===== config.mk =====
export PLATFORM = asap7
export DESIGN_NAME = imem_program_loader
export DESIGN_NICKNAME = d
export VERILOG_FILES = /design/src/rtl/imem_loader_pkg.sv /design/src/rtl/imem_byte_assembler.sv /design/src/rtl/imem_program_loader.sv
export SDC_FILE = /design/constraint.sdc
export NUM_CORES = 1
export LEC_CHECK = 0
export ABC_AREA = 1
export BUFFER_PORTS_ARGS = -buffer_cell BUFx2_ASAP7_75t_R
export CORE_MARGIN = 2.5
export CORE_UTILIZATION = 42
export CORNER = WC
export CTS_BUF_LIST = BUFx16f_ASAP7_75t_R
export DETAILED_ROUTE_END_ITERATION = 12
export GPL_TIMING_DRIVEN = 0
export HOLD_SLACK_MARGIN = 3.0
export PLACE_DENSITY = 0.62
export SYNTH_ARGS = -nofsm -noshare
export SYNTH_HDL_FRONTEND = slang
export SYNTH_HIERARCHICAL = 1
export SYNTH_MINIMUM_KEEP_SIZE = 0
export SYNTH_SLANG_ARGS = --single-unit

===== constraint.sdc =====
# times in ps, capacitances in fF
create_clock -name i_clock -period 810 [get_ports i_clock]
set_input_delay 121.5 -clock i_clock [delete_from_list [all_inputs] [get_ports i_clock]]
set_output_delay 121.5 -clock i_clock [all_outputs]
set_load 5 [all_outputs]

===== src/rtl/imem_loader_pkg.sv =====
// imem_loader_pkg -- shared types and constants for the instruction-memory
// program loader.
//   state_t    : loader FSM states (S_CSUM is only reachable when
//                IMEM_LOADER_CHECKSUM_EN is defined)
//   HDR_BYTES  : bytes in the word-count header
//   WORD_BYTES : bytes per instruction word
package imem_loader_pkg;

   typedef enum logic [2:0] {
      S_IDLE,
      S_HDR,
      S_DATA,
      S_WRITE,
      S_CSUM,
      S_DONE,
      S_ERROR
   } state_t;

   localparam int HDR_BYTES  = 2;
   localparam int WORD_BYTES = 4;

endpackage


===== src/rtl/imem_byte_assembler.sv =====
// imem_byte_assembler -- packs an MSB-first byte stream into 32-bit words.
// Ports:
//   i_clock, i_reset  : clock, async active-high reset
//   i_clear           : synchronous clear of word and byte counter
//   i_byte_en         : a byte is consumed this cycle
//   i_byte            : byte value
//   o_word            : shift register contents (complete while in WRITE)
//   o_word_ready      : high on the handshake that completes a word
module imem_byte_assembler
   import imem_loader_pkg::*;
(
   input  logic        i_clock,
   input  logic        i_reset,
   input  logic        i_clear,
   input  logic        i_byte_en,
   input  logic [7:0]  i_byte,
   output logic [31:0] o_word,
   output logic        o_word_ready
);

   logic [31:0] r_word;
   logic [1:0]  r_cnt;

   always_ff @(posedge i_clock or posedge i_reset) begin
      if (i_reset) begin
         r_word <= '0;
         r_cnt  <= '0;
      end else if (i_clear) begin
         r_word <= '0;
         r_cnt  <= '0;
      end else if (i_byte_en) begin
         r_word <= {r_word[23:0], i_byte};
         r_cnt  <= r_cnt + 2'd1;
      end
   end

   assign o_word       = r_word;
   // Counter wraps to 0 on its own after the last byte of a word.
   assign o_word_ready = i_byte_en && (r_cnt == 2'(WORD_BYTES - 1));

endmodule


===== src/rtl/imem_program_loader.sv =====
// imem_program_loader -- loads a program from a byte stream into imem while
// holding the CPU. Stream: 16-bit word count, then count 32-bit words, all
// MSB first. Optional trailing XOR checksum byte when the macro
// IMEM_LOADER_CHECKSUM_EN is defined.
// Ports:
//   i_clock, i_reset         : clock, async active-high reset
//   i_start                  : begins a load from IDLE/DONE/ERROR
//   i_in_valid, i_in_data    : byte source
//   o_in_ready               : byte accepted when valid && ready
//   o_imem_we/addr/wdata     : imem write port, one strobe per word
//   o_cpu_hold               : keep the CPU held (low only in DONE)
//   o_done, o_error          : level status
module imem_program_loader
   import imem_loader_pkg::*;
#(
   parameter int ADDR_W = 8
) (
   input  logic              i_clock,
   input  logic              i_reset,
   input  logic              i_start,
   input  logic              i_in_valid,
   input  logic [7:0]        i_in_data,
   output logic              o_in_ready,
   output logic              o_imem_we,
   output logic [ADDR_W-1:0] o_imem_addr,
   output logic [31:0]       o_imem_wdata,
   output logic              o_cpu_hold,
   output logic              o_done,
   output logic              o_error
);

   localparam logic [16:0] DEPTH = 17'(1) << ADDR_W;

   state_t            r_state, w_next;
   logic              r_hdr_cnt;
   logic [15:0]       r_count;
   logic [15:0]       r_index;
   logic [ADDR_W-1:0] r_addr_q;
   logic [31:0]       r_wdata_q;
   logic              w_accept, w_start_ok, w_word_ready;
   logic [15:0]       w_count;
   logic [31:0]       w_word;
`ifdef IMEM_LOADER_CHECKSUM_EN
   logic [7:0]        r_xor;
`endif

   assign w_accept   = i_in_valid && o_in_ready;
   assign w_start_ok = i_start && (r_state == S_IDLE || r_state == S_DONE ||
                                   r_state == S_ERROR);
   // Count as it will be once the current header byte lands.
   assign w_count    = {r_count[7:0], i_in_data};

   imem_byte_assembler u_asm (
      .i_clock      (i_clock),
      .i_reset      (i_reset),
      .i_clear      (w_start_ok),
      .i_byte_en    (w_accept && r_state == S_DATA),
      .i_byte       (i_in_data),
      .o_word       (w_word),
      .o_word_ready (w_word_ready)
   );

   always_comb begin
      w_next = r_state;
      case (r_state)
         S_IDLE, S_DONE, S_ERROR:
            if (i_start) w_next = S_HDR;
         S_HDR:
            if (w_accept && r_hdr_cnt == 1'(HDR_BYTES - 1)) begin
               if (w_count == 16'd0)              w_next = S_DONE;
               else if ({1'b0, w_count} > DEPTH)  w_next = S_ERROR;
               else                               w_next = S_DATA;
            end
         S_DATA:
            if (w_word_ready) w_next = S_WRITE;
         S_WRITE:
            if (r_index + 16'd1 == r_count) begin
`ifdef IMEM_LOADER_CHECKSUM_EN
               w_next = S_CSUM;
`else
               w_next = S_DONE;
`endif
            end else begin
               w_next = S_DATA;
            end
`ifdef IMEM_LOADER_CHECKSUM_EN
         S_CSUM:
            if (w_accept) w_next = (i_in_data == r_xor) ? S_DONE : S_ERROR;
`endif
         default: w_next = S_IDLE;
      endcase
   end

   always_ff @(posedge i_clock or posedge i_reset) begin
      if (i_reset) begin
         r_state   <= S_IDLE;
         r_hdr_cnt <= 1'b0;
         r_count   <= '0;
         r_index   <= '0;
         r_addr_q  <= '0;
         r_wdata_q <= '0;
`ifdef IMEM_LOADER_CHECKSUM_EN
         r_xor     <= '0;
`endif
      end else begin
         r_state <= w_next;
         if (w_start_ok) begin
            r_hdr_cnt <= 1'b0;
            r_index   <= '0;
`ifdef IMEM_LOADER_CHECKSUM_EN
            r_xor     <= '0;
`endif
         end
         if (r_state == S_HDR && w_accept) begin
            r_hdr_cnt <= 1'b1;
            r_count   <= w_count;
         end
         // Capture the written address/data so the port holds them after WRITE.
         if (r_state == S_WRITE) begin
            r_index   <= r_index + 16'd1;
            r_addr_q  <= r_index[ADDR_W-1:0];
            r_wdata_q <= w_word;
         end
`ifdef IMEM_LOADER_CHECKSUM_EN
         if (r_state == S_DATA && w_accept) r_xor <= r_xor ^ i_in_data;
`endif
      end
   end

   always_comb begin
      o_in_ready   = (r_state == S_HDR) || (r_state == S_DATA) || (r_state == S_CSUM);
      o_imem_we    = (r_state == S_WRITE);
      o_imem_addr  = o_imem_we ? r_index[ADDR_W-1:0] : r_addr_q;
      o_imem_wdata = o_imem_we ? w_word : r_wdata_q;
      o_cpu_hold   = (r_state != S_DONE);
      o_done       = (r_state == S_DONE);
      o_error      = (r_state == S_ERROR);
   end

endmodule


# Yosys cells after proc, flatten, opt, wreduce, memory -nomap -nowiden
# Index checks and enable logic that the tools add are counted.
[op_classes]
addsub = 2
n_reduce_logical = 17
muxes = 17
n_eq_ne = 12
magnitude_cmp = 1
[ops]
columns = ["cell", "count"]
rows = [
  ["$mux W32", 3],
  ["$mux W16", 2],
  ["$mux W3", 6],
  ["$add A16 B1 Y16 const B", 1],
  ["$eq A16 B16 Y1", 1],
  ["$gt A16 B9 Y1 const B", 1],
  ["$logic_not A16 Y1", 1],
  ["$pmux W3 S4", 1],
  ["$eq A3 B3 Y1 const B", 3],
  ["$mux W8", 1],
  ["$eq A3 B2 Y1 const B", 2],
  ["$logic_and A1 B1 Y1", 6],
  ["$reduce_bool A2 Y1", 3],
  ["$logic_or A1 B1 Y1", 4],
  ["$mux W2", 2],
  ["$ne A2 B2 Y1 const B", 2],
  ["$eq A3 B1 Y1 const B", 1],
  ["$logic_not A3 Y1", 1],
  ["$ne A3 B3 Y1 const B", 1],
  ["$reduce_and A3 Y1", 1],
  ["$reduce_or A3 Y1", 1],
  ["$add A2 B1 Y2 const B", 1],
  ["$eq A2 B2 Y1 const B", 1],
  ["$mux W1", 2],
  ["$ne A2 B1 Y1 const B", 1],
]
[word_totals]
input_bits = 12
register_bits = 110
wordCells = 57
output_inout_bits = 45

# Depth between registers and ports, before layout
# Gate-level depths: netlist (run 1).
[logic_depth]
ltp_word = 8
ltp_mapped = 13
mapped_depth_nobuf = 13

# Modules after synthesis
# The synthesis (run 1) kept the hierarchy.
[modules_own_cells]
columns = ["module", "cells_each", "instances", "area_per_inst_um2"]
rows = [
  ["imem_program_loader", 449, 1, 63.131],
  ["imem_byte_assembler", 129, 1, 22.191],
]

# Worst setup path after synthesis (run 1)
# OpenSTA, ideal clock, no wires.
[synth_timing]
kind = "register -> output"
from = "reg r_state[0]"
to = "out o_imem_addr[0]"
t_required_ps = 688.5
arrival_ps = 463.9
n_path_buf = 4
stages_incl_launch_ff = 9
path_slack_ps = 224.6
path_cell_list = "DFFASRHQNx1 -> INVx1 -> BUFx2 -> AND3x1 -> BUFx2 -> BUFx3 -> BUFx3 -> INVx1 -> AOI21x1"
[synth_between]
elab_chain_cells = 2
[synth_rtl]
columns = ["item", "line", "text"]
rows = [
  ["start: declaration", "imem_program_loader.sv:34", "state_t r_state, w_next;"],
  ["start signal: assignment", "imem_program_loader.sv:106", "r_state <= w_next;"],
  ["$eq A3 B2 Y1", "imem_program_loader.sv:132", "o_imem_we = (r_state == S_WRITE);"],
  ["named net o_imem_we", "imem_program_loader.sv:24", "output logic o_imem_we,"],
  ["$mux W8", "--", ""],
  ["end: declaration", "imem_program_loader.sv:25", "output logic [ADDR_W-1:0] o_imem_addr,"],
]
# The timed path passes the listed nets, and every way through them passes these cells.

# Worst setup path in the final report (run 1)
[layout_timing]
from = "reg r_state[0]"
to = "out o_imem_wdata[30]"
[layout_between]
elab_chain_cells = 2
[layout_rtl]
columns = ["item", "line", "text"]
rows = [
  ["$eq A3 B2 Y1", "imem_program_loader.sv:132", ""],
  ["$mux W32", "--", ""],
  ["end: declaration", "imem_program_loader.sv:26", "output logic [31:0] o_imem_wdata,"],
]
# No other way between the ends.

==> run summary, run 1 <==
The run finished with clean final reports. The repair_antennas step left the layout with diodes totalling 0. The final net count was 768; the simple-gate area share of the yosys netlist was 0.200. The ratio of routed vias to standard cells was 6.43; the average footprint of a synthesized cell was 0.148 um2.

Growth of design area from synthesis to finish: 19.7%. At the end of routability-driven placement, the weighted congestion stood at 0.565. The horizontal die dimension came out at 19.3 um. The logs give 85.3 um2 for the netlist area before placement and 102 um2 for the area of all placed cells without fillers. The half-perimeter wire length of the detailed placement result is 1.36 mm. The final routed wire length divided by cell count is 2.02 um. The xor/xnor share of the synthesized area works out to 0.0246.

The tree built by TritonCTS fans out to 110 sinks. Data on the critical path is required at its endpoint by 689 ps. The post-route clock skew is 5.27 ps. Along the worst path, the maximum fanout reaches 10. The source-to-sink clock delay at the later pin of the worst-skew pair is 69 ps, and the final critical delay including setup and external delays is 750 ps.

Entering global routing, the biggest net connects 39 pins. The clock tree synthesis step divided the H-tree into 3 levels. In this run the core area contains 52 standard-cell rows. The Yosys step of the flow raised 33 warnings. The setup slack of the most critical reg-to-reg path was 263 ps; the total count of hold-check failures in the final report was 0. Timing would allow up to 1.33 GHz. The tools report the clock root buffer master as BUFx16f. The portion of the clock cycle consumed by the worst path in the final layout was 0.926; the remaining routing DRC violations was 0.

The ratio of total power to cell area came out at 5950 mW/mm2. By area, the combinational part of the netlist is dominated by simple AND/OR/NAND/NOR gates. Synthesized-area fraction occupied by ao, oa, aoi and oai cells: 0.187. The area share of the leading cell type in the synthesized netlist is 0.489. The die covers 371 um2. The total congestion overflow after global routing is 0. The run gives 0 ps as the accumulated negative setup slack. The number of instances resized during post-cts repair was 0.

The logs give 0.0579 for the total routing usage reported by global routing and 629 ps for the data arrival time at the worst-slack endpoint. Summed over all layers, the routed wires come to 1.74 mm. STA classifies the critical path startpoint as a flop.

By area the synthesized netlist is led by DFFASRHQNx1 (49%), NOR2x1 (8.2%), AO21x1 (5.8%). The run gives 0 as the reported max-cap violation count. The number of CTS-inserted buffers is 9, and the remaining antenna violation count is 0. For the maximum number of buffers from clock root to sink, the log shows 2. The number of port buffers came out at 56. The sort of element at the end of the critical path was a primary output. The logs give 0.428 for the effective utilization at floorplan and 849 for the total placed cells including tap cells.

The multi-input logic area is 35.1 um2, and the count of state elements after synthesis is 110. Once layout is complete, the cells apart from fillers number 864. In the layout the commonest cells are DFFASRHQNx1 (110), TIEHIx1 (110), INVx1 (90), BUFx2 (80), NOR2x1 (80). The tools report the tightest slew margin relative to the limit as 0.576. The adder and majority gate portion of the synthesized area is 0, and the vias after detailed routing is 5558.

VDD sags by at most 1.71 mV. After clock tree synthesis, the setup repair step added 0 buffers. The worst setup path is of the reg2out kind. Summing all placed instances gives a cell area of 98.1 um2. Max-slew violation count: 0. After filler insertion, the fill cell instance count of the layout stands at 1066.

In this run, the number of DRC markers left after iteration 0 of detailed routing was 165. The first global-routing pass estimated 2.72 mm of wire. After floorplanning, the core was sized to cover 199 um2.

The logs give 41.7 um2 for the sequential cell area and 4 for the number of iterations in the first detailed-routing pass. Setup repair after global routing left no endpoint under its margin. Sequential fraction of the synthesis area: 0.489. The path class of the tightest hold or removal check is in2async. In this run the static leakage power is 1040 nW.

The total of endpoints with negative setup slack in the final report is 0. After technology mapping, the gate count stands at 578. The hold buffer count at cts is 0. Number of distinct library cells after synthesis: 32. Post-CTS clock slew at the launch and capture registers of the worst setup and hold paths: 22 ps.

The largest total area in the synthesized netlist belongs to DFFASRHQNx1. The number of global-route vias before repair is 5118. Share of post-route cells with drive strength above 1: 0.212. I/O pin count: 57. TritonCTS built the clock tree.

From bottom edge to top edge, the die measures 19.3 um. At the pin with the least slew margin, the transition time is 136 ps.
==> critical path: stages, from the launching register on <==
cell and delay (ps):
DFFASRHQNx1 125, INVx1 50, BUFx2 64, AND3x1 49
BUFx2 59, BUFx3 61, BUFx3 52, AO21x1 46
BUFx2 49
==> synth_stat cells (all sizes together) <==
library cell / number
TIEHI: 2
OR4: 4
BUF: 41
OR2: 2
AOI211: 2
NOR2: 84
OAI22: 30
AOI21: 20
XOR2: 13
AO32: 15
NAND3: 10
DFFASRHQN: 110
AO221: 1
AND2: 14
OAI21: 17
AND3: 21
INV: 97
AO21: 57
NOR3: 5
NAND2: 30
OR3: 3
==> cell families after synthesis <==
| kind of cell | count (synthesis) |
|---|---|
| AND/OR/NAND/NOR | 173 |
| AO/OA/AOI/OAI | 142 |
| buffers and inverters | 138 |
| flip-flops | 110 |
| XOR/XNOR | 13 |
| other | 2 |
==> stage by stage <==
step | setup WS (ps) | hold WS, ps | utilization | power [mW]
3_5_place_dp | 133 | 83.6 | 0.492 | 0.496
4_1_cts | 53.9 | 66.6 | 0.512 | 0.611
5_1_grt | 38.2 | 65.7 | 0.512 | 0.630
2_1_floorplan | 225 | 80.0 | - | 0.436
3_3_place_gp | 136 | 81.2 | 0.487 | 0.491
6_report | 59.8 | 68.8 | 0.512 | 0.607
==> metal layers <==
metal | up-vias | global-route usage | routed length [um]
M6 | 0 | 0 | 0
M4 | 44 | 0.0247 | 171
M1 | 2093 | - | -
M5 | 0 | 0.0148 | 44
M3 | 277 | 0.108 | 807
M2 | 3144 | 0.137 | 718
M7 | - | 0 | 0
==> worst paths after layout <==
path | to | start | depth (start not counted)
setup / recovery | o_imem_wdata[30] | r_state[0] | 8
hold / removal | r_wdata_q[25] | i_reset | 2
setup reg to reg | r_wdata_q[30] | r_state[0] | 7
hold reg to reg | r_hdr_cnt | r_hdr_cnt | 1
max in group asynchronous | u_asm/o_word[31] | i_reset | 3
min in group i_clock | r_hdr_cnt | r_hdr_cnt | 1
==> area by class of cell <==
| cell class | count | area share |
|---|---|---|
| buffer | 41 | 0.0391 |
| clock buffer | 9 | 0.0283 |
| clock inverter | 6 | 0.0106 |
| inverter | 97 | 0.0438 |
| multi-input combinational | 328 | 0.344 |
| sequential | 110 | 0.408 |
| tap | 104 | 0.0297 |
| tie | 110 | 0.0471 |
| timing repair buffer | 59 | 0.0488 |
==> sequential cells by signal, indices dropped and copies added, names as in the netlist <==
| name | flops |
|---|---|
| r_wdata_q | 32 |
| r_hdr_cnt | 1 |
| u_asm/r_cnt | 2 |
| r_index | 16 |
| r_state | 3 |
| u_asm/o_word | 32 |
| r_addr_q | 8 |
| r_count | 16 |
==> power by group <==
part           total, mW  switching, mW  internal, mW
clock              0.115         0.0513        0.0639
sequential         0.197         0.0353         0.161
combinational      0.295          0.179         0.115
total              0.607          0.266         0.340
No activity file was read; power rests on OpenSTA's default activity.
==> run 2, diff against run 1 <==
Settings changed: ABC_AREA 1 to not set, PLACE_DENSITY 0.62 to 0.63.
==> run summary, run 2 <==
Horizontal die dimension: 19.2 um (-0.25%). The accumulated negative setup slack was 0 ps (unchanged). The I/O pin count was 57 (unchanged); the number of diodes added for antenna fixing was 0 (unchanged). The remaining routing DRC violations was 0 (unchanged); the longest individual stage delay on the worst path was 80 ps (-45 ps).

For the reported max-cap violation count, the log shows 0 (unchanged). The peak clock frequency supported by timing is 1.31 GHz (-1.8%), and the wire length on M2 is 663 um (-7.7%). The wire length after detailed routing was 1.77 mm (+1.4%); the M4 wirelength from detailed routing was 171 um (unchanged). Yosys attributes the largest share of cell area to DFFASRHQNx1 (49%), NAND2x1 (5.4%), AO21x1 (5.3%). The hold buffer count at cts came out at 0 (unchanged).

The weighted congestion reported at the end of routability-driven placement is 0.552 (-2.4%), and the portion of the clock cycle consumed by the worst path in the final layout is 0.943 (+0.0165). Counting instances in the post-synthesis netlist gives the leading cell types as DFFASRHQNx1 (110), INVx1 (52), NAND2x1 (52). The remaining antenna violation count was 0 (unchanged); the total count of hold-check failures in the final report was 0 (unchanged). The total of warnings raised by yosys is 33 (unchanged), and the worst setup slack before clock tree synthesis is 122 ps (-10.6 ps).

Number of distinct library cells after synthesis: 35 (+9.4%). TritonCTS built the clock tree. Number of buffers and inverters on the critical path: 7 (+1).

The number of instances resized during post-cts repair came out at 0 (unchanged). The sequential fraction of the synthesis area is 0.492 (+0.00336). The run gives 84.7 um2 (-0.68%) as the netlist area before placement.

Max-slew violation count: 0 (unchanged). Wire length of the first global-routing pass: 2.82 mm (+3.6%). The number of sinks driven by the clock tree was 110 (unchanged). The half-perimeter wire length of the detailed placement result came out at 1.36 mm (about the same). Number of standard cells in the final layout excluding fillers: 843 (-2.4%).

The most numerous cell on the critical path was BUFx2. The data arrival time at the worst-slack endpoint was 642 ps (+13 ps); the growth of design area from synthesis to finish was 19.3%. The actual transition at the worst max-transition pin works out to 139 ps (+3.92 ps).

For the number of iterations in the first detailed-routing pass, the log shows 4 (unchanged). Setup repair after global routing left no endpoint under its margin. The clock root buffer master is BUFx16f. The final net count was 748 (-2.6%). Category of the critical setup timing path: reg2out. The data required time at the worst endpoint came out at 689 ps (about the same).

DFFASRHQNx1 is the most common cell in the netlist. Source-to-sink clock delay at the later pin of the worst-skew pair: 69 ps (about the same). The top cell types in the final layout, fill and taps aside, are DFFASRHQNx1 (110), TIEHIx1 (110), BUFx2 (103), NAND2x1 (52). The share of post-route cells with drive strength above 1 was 0.350 (+0.138). The leakage power figure was 1050 nW (+0.48%). The run finished with clean final reports. The maximum fanout count along the critical path is 10 (unchanged). The post-CTS clock slew at the launch and capture registers of the worst setup and hold paths was 19 ps (-3 ps). The worst setup path is launched from a flop.

The async set-reset flop share out of synthesis was 1.00 (unchanged). The area share of the leading cell type in the synthesized netlist was 0.492 (+0.00336). The final routed wire length divided by cell count works out to 2.10 um (+4.0%). The commonest register cell after synthesis is DFFASRHQNx1.

The worst path setup slack after routing was 46.4 ps (-13.4 ps). The tools report the count of standard-cell rows as 51 (-1.9%). The cell family contributing the most delay on the critical path is buffers and inverters. The final critical delay including setup and external delays was 764 ps (+13.4 ps); the area of the die was 369 um2 (-0.50%).

The logs give 557 (-3.6%) for the cell count after synthesis and 827 (-2.6%) for the total placed cells including tap cells. The ratio of total power to cell area is 6950 mW/mm2 (+17%), and the average footprint of a synthesized cell is 0.152 um2 (+3.1%). The logs give 3 (unchanged) for the H-tree depth and 1.70 mV (-0.36%) for the largest voltage drop on the vdd net. The tools report the post-CTS setup repair buffer count as 0 (unchanged). Summed over all instances, the cell type with the most area after synthesis is DFFASRHQNx1. The number of CTS-inserted buffers was 9 (unchanged).

The number of port buffers was 56 (unchanged). The maximum number of buffers from clock root to sink is 2 (unchanged), and the number of global-route vias before repair is 5203 (+1.7%). The count of state elements after synthesis was 110 (unchanged).

The ratio of routed vias to standard cells is 6.50 (+1.1%), and the vias after detailed routing is 5480 (-1.4%). The tightest slew margin relative to the limit was 0.564 (-0.0123). In this run the worst hold path is classified as in2async.

The tools report the sort of element at the end of the critical path as a primary output. The critical path goes through BUFx2, INVx1, OR3x1, BUFx2, INVx1, BUFx2, BUFx2, NOR2x1, AO21x1, BUFx2. The height of the chip came out at 19.2 um (-0.25%).

The standard cell with the maximum stage delay on the critical path is BUFx2. For the wire length on M3, the log shows 894 um (+11%). The effective utilization at floorplan came out at 0.435 (+0.00706). For the placeable core region, the log shows 195 um2 (-2.3%).

The total of endpoints with negative setup slack in the final report was 0 (unchanged). The run gives 30 (-23%) as the largest net degree at the start of global routing. Hold slack: 73.2 ps (+4.43 ps). The tools report the total congestion overflow after global routing as 0 (unchanged). The tools report the total routing usage reported by global routing as 0.0596 (+0.00168). For the post-route clock skew, the log shows 6.27 ps (+1.00 ps). The number of violations reported at the end of detailed-routing iteration 0 came out at 140 (-15%).
==> run 2: cell count changes in the layout (fill, tap and decap cells not counted), sizes merged, moves of 22 or more <==
cell / before / now
OA211: 0 / 34
BUF: 109 / 136
OAI22: 30 / 2
OA21: 0 / 28
INV: 101 / 60
NAND2: 30 / 52
NOR2: 84 / 40
==> run 2: path summary, 6_finish.rpt <==
kind	startpoint	endpoint	slack [ps]	depth (start not counted)
max	r_state[2]	o_imem_wdata[27]	46	10
min in group i_clock	r_addr_q[3]	r_addr_q[3]	79	1
min reg2reg	r_addr_q[3]	r_addr_q[3]	79	1
min	i_reset	r_wdata_q[27]	73	2
max in group asynchronous	i_reset	r_wdata_q[13]	599	4
max reg2reg	r_state[1]	r_state[0]	207	13
==> run 2: cell families (layout without fill, tap and decap cells) <==
kind of cell	Yosys count	count (layout)	share of synthesized area
other cells	2	110	0.00103
simple gates	149	149	0.163
buf+inv	120	196	0.107
flops	110	110	0.492
xor+xnor	29	29	0.0557
compound gates	147	147	0.182
==> run 2: worst register-to-register path, stage delays in order (launching register included) <==
cell	delay [ps]
DFFASRHQNx1	85
BUFx2	54
INVx1	36
AND2x2	43
AND3x1	55
BUFx12f	38
INVx6	18
BUFx6f	36
NOR3x2	26
INVx1	19
AO21x1	32
AO22x1	63
AO21x1	47
AOI22x1	21
==> run 2: where the power goes <==
part / internal, mW / switching [mW] / leakage, nW / total [mW]
clock network: 0.0633 / 0.0501 / 73.5 / 0.113
logic: 0.177 / 0.201 / 733 / 0.379
registers: 0.176 / 0.0330 / 242 / 0.210
==> run 2: layout make-up <==
cell class	instances	area, um2
Buffer	67	6.66
Clock buffer	9	2.89
Clock inverter	7	0.612
Fill cell	1046	93.7
Inverter	53	2.43
Multi-Input combinational cell	325	33.9
Sequential cell	110	41.7
Tap cell	102	2.97
Tie cell	110	4.81
Timing Repair Buffer	60	5.10
==> run 2: stage by stage <==
stage	util	power (mW)	area, um2
2_1_floorplan	-	0.520	89.5
3_5_place_dp	0.501	0.593	97.6
5_1_grt	0.519	0.730	101
4_1_cts	0.519	0.707	101
3_3_place_gp	0.495	0.588	96.5
6_report	0.519	0.702	101
==> run 2: routing by layer <==
layer	vias up	global-route usage	share of wire
M1	2035	-	-
M2	3113	0.132	0.38
M3	285	0.121	0.51
M4	47	0.0232	0.097
M5	0	0.0141	0.021
M6	0	0	0
M7	-	0	0
==> run 3, diff against run 2 <==
Settings changed: CORE_MARGIN 2.5 to not set, PLACE_DENSITY 0.63 to 0.62, SLEW_MARGIN set to 20.
==> run summary, run 3 (synthesis gave the netlist of run 2 again) <==
The final critical delay including setup and external delays came out at 771 ps (+7.62 ps). Data required time at the worst endpoint: 689 ps (about the same). For the peak clock frequency supported by timing, the log shows 1.30 GHz (-0.99%).

The area of all placed cells without fillers is 102 um2 (+0.42%), and the final net count is 748 (unchanged). The number of port buffers is 56 (unchanged), and the wire length on M2 is 665 um (+0.30%). The post-CTS setup repair buffer count is 0 (unchanged), and the portion of the clock cycle consumed by the worst path in the final layout is 0.952 (+0.00941). Total routing usage reported by global routing: 0.0792 (+0.0196). The area after detailed placement is 97.7 um2 (+0.10%). The tools report the number of filler instances in the final layout as 1036 (-0.96%).

For the H-tree depth, the log shows 3 (unchanged). The post-layout total power is 0.703 mW (+0.11%). The run gives 52 (+2.0%) as the count of standard-cell rows. The ratio of total power to cell area was 6930 mW/mm2 (-0.31%). The maximum number of buffers from clock root to sink is 2 (unchanged), and the growth of design area from synthesis to finish is 19.8%. The data arrival time at the worst-slack endpoint is 650 ps (+8 ps). The share of post-route cells with drive strength above 1 is 0.350 (unchanged), and the wire length after detailed routing is 1.69 mm (-4.6%). The final routed wire length divided by cell count was 1.99 um (-4.9%); the number of standard cells in the final layout excluding fillers was 845 (+0.24%). The largest voltage drop on the vdd net came out at 2.03 mV (+19%). The number of instances resized during post-cts repair is 0 (unchanged). The flow ran to the end, and the final reports show no timing, DRC or antenna violations.

The tools report the clock network fraction of total power as 0.165 (+0.003). For the number of diodes added for antenna fixing, the log shows 0 (unchanged). The run gives 124 um (-27%) as the M4 wirelength from detailed routing. For the area of the die, the log shows 263 um2 (-29%).

For the combinational share of power, the log shows 0.537 (-0.003). The cell sitting at the root of the clock tree is a BUFx16f. The leakage power figure is 1050 nW (+0.33%), and the half-perimeter wire length of the detailed placement result is 1.27 mm (-6.9%).

The tools report the internal power as 0.418 mW (+0.21%). Setup repair after global routing left no endpoint under its margin. The share of the core filled with cells was 0.511 (-0.00785). The vias after detailed routing was 5457 (-0.42%). The tools report the number of CTS-inserted buffers as 9 (unchanged).

The reported max-cap violation count came out at 0 (unchanged). The global routing usage on M3 is 0.160 (+0.0391). Leaving out fill and tap cells, the most frequent cells in the layout are DFFASRHQNx1 (110), TIEHIx1 (110), BUFx2 (103), NAND2x1 (52).

The worst setup path is of the reg2out kind. Weighted congestion reported at the end of routability-driven placement: 0.563 (+2.0%). The worst setup path is captured at a primary output. For the wire length of the first global-routing pass, the log shows 2.64 mm (-6.4%).

The net switching power is 0.284 mW (about the same). After global routing, the most crowded layer is M2. The I/O pin count was 57 (unchanged); the height of the chip was 16.2 um (-16%).

The run gives 4 (unchanged) as the number of iterations in the first detailed-routing pass. For the M4 routing resource usage after global routing, the log shows 0.0173 (-0.00587). Largest net degree at the start of global routing: 32 (+6.7%). The logs give 0.686 (+0.122) for the tightest slew margin relative to the limit and 0 (unchanged) for the remaining routing DRC violations.

The actual transition at the worst max-transition pin was 100 ps (-39.0 ps). The hold buffer count at cts is 0 (unchanged). For the max-slew violation count, the log shows 0 (unchanged). The number of sinks driven by the clock tree is 110 (unchanged). The post-route clock skew was 6.33 ps (+0.0540 ps); the post-CTS clock slew at the launch and capture registers of the worst setup and hold paths was 22 ps (+3 ps).

The tools report the number of global-route vias before repair as 5105 (-1.9%). The run gives 69 ps (about the same) as the source-to-sink clock delay at the later pin of the worst-skew pair. For the effective utilization at floorplan, the log shows 0.427 (-0.00836). The total placed cells including tap cells is 829 (+0.24%), and the setup slack of the most critical reg-to-reg path is 209 ps (+2 ps).

The M2 routing resource usage after global routing is 0.187 (+0.0548), and the switching part of the total power is 0.404 (-0.000621). Total congestion overflow after global routing: 0 (unchanged). The worst hold path belongs to the class in2async. The accumulated negative setup slack was 0 ps (unchanged); the horizontal die dimension was 16.2 um (-16%). The sequential share of power came out at 0.298 (about the same).

The total count of hold-check failures in the final report came out at 0 (unchanged). The maximum fanout count along the critical path is 10 (unchanged), and the number of violations reported at the end of detailed-routing iteration 0 is 144 (+2.9%). The type of element launching the critical path is a flop. Wire length on M3: 849 um (-5.0%). The remaining antenna violation count is 0 (unchanged). The placeable core region was 199 um2 (+2.0%). TritonCTS built the clock tree. The ratio of routed vias to standard cells is 6.46 (-0.66%), and the total of endpoints with negative setup slack in the final report is 0 (unchanged).
[run 3: metrics by stage]
step           hold slack [ps]  setup WS, ps
3_3_place_gp              79.4           126
2_1_floorplan             78.9           211
6_report                  68.5          38.8
5_1_grt                   65.0          8.32
4_1_cts                   66.6          40.3
3_5_place_dp              80.1           117
[run 3: critical path, stage by stage (launching register included)]
cell and delay, ps:
DFFASRHQNx1 81, BUFx2 48, INVx1 43, OR3x1 52
BUFx2 43, INVx1 42, BUFx2 72, BUFx2 79
NOR2x1 31, AO21x1 41, BUFx2 44
[run 3: path summary, 6_finish.rpt]
path	cells past startpoint	from	endpoint
worst max-delay path	10	r_state[2]	o_imem_wdata[23]
worst min-delay path	2	i_reset	u_asm/o_word[3]
worst max register to register	13	r_state[1]	r_state[0]
worst min register to register	1	r_addr_q[6]	r_addr_q[6]
max in group asynchronous	4	i_reset	r_index[1]
min in group i_clock	1	r_addr_q[6]	r_addr_q[6]
[run 3: metal layers]
layer / up-vias / part of all wire
M5: 2 / 0.024
M3: 270 / 0.50
M7: - / 0.0018
M1: 2035 / -
M2: 3097 / 0.39
M4: 51 / 0.074
M6: 2 / 0.00059
[run 3: layout make-up]
cell class,count,area (um2),area share
inverters,53,2.45,0.0241
repair buffers,60,5.13,0.0506
well taps,104,3.03,0.0299
clock buffers,9,2.89,0.0284
tie cells,110,4.81,0.0474
plain buffers,67,6.66,0.0656
multi-input cells,325,33.9,0.334
clock inverters,7,0.933,0.00919
flip-flops and latches,110,41.7,0.411
[run 3: power groups by stage]
stage | clock network, mW | registers [mW] | logic, mW
global placement | 0 | 0.212 | 0.373
global route | 0.121 | 0.212 | 0.394
detailed placement | 0 | 0.212 | 0.378
CTS | 0.118 | 0.210 | 0.379
floorplan | 0 | 0.206 | 0.313
finish | 0.116 | 0.209 | 0.378
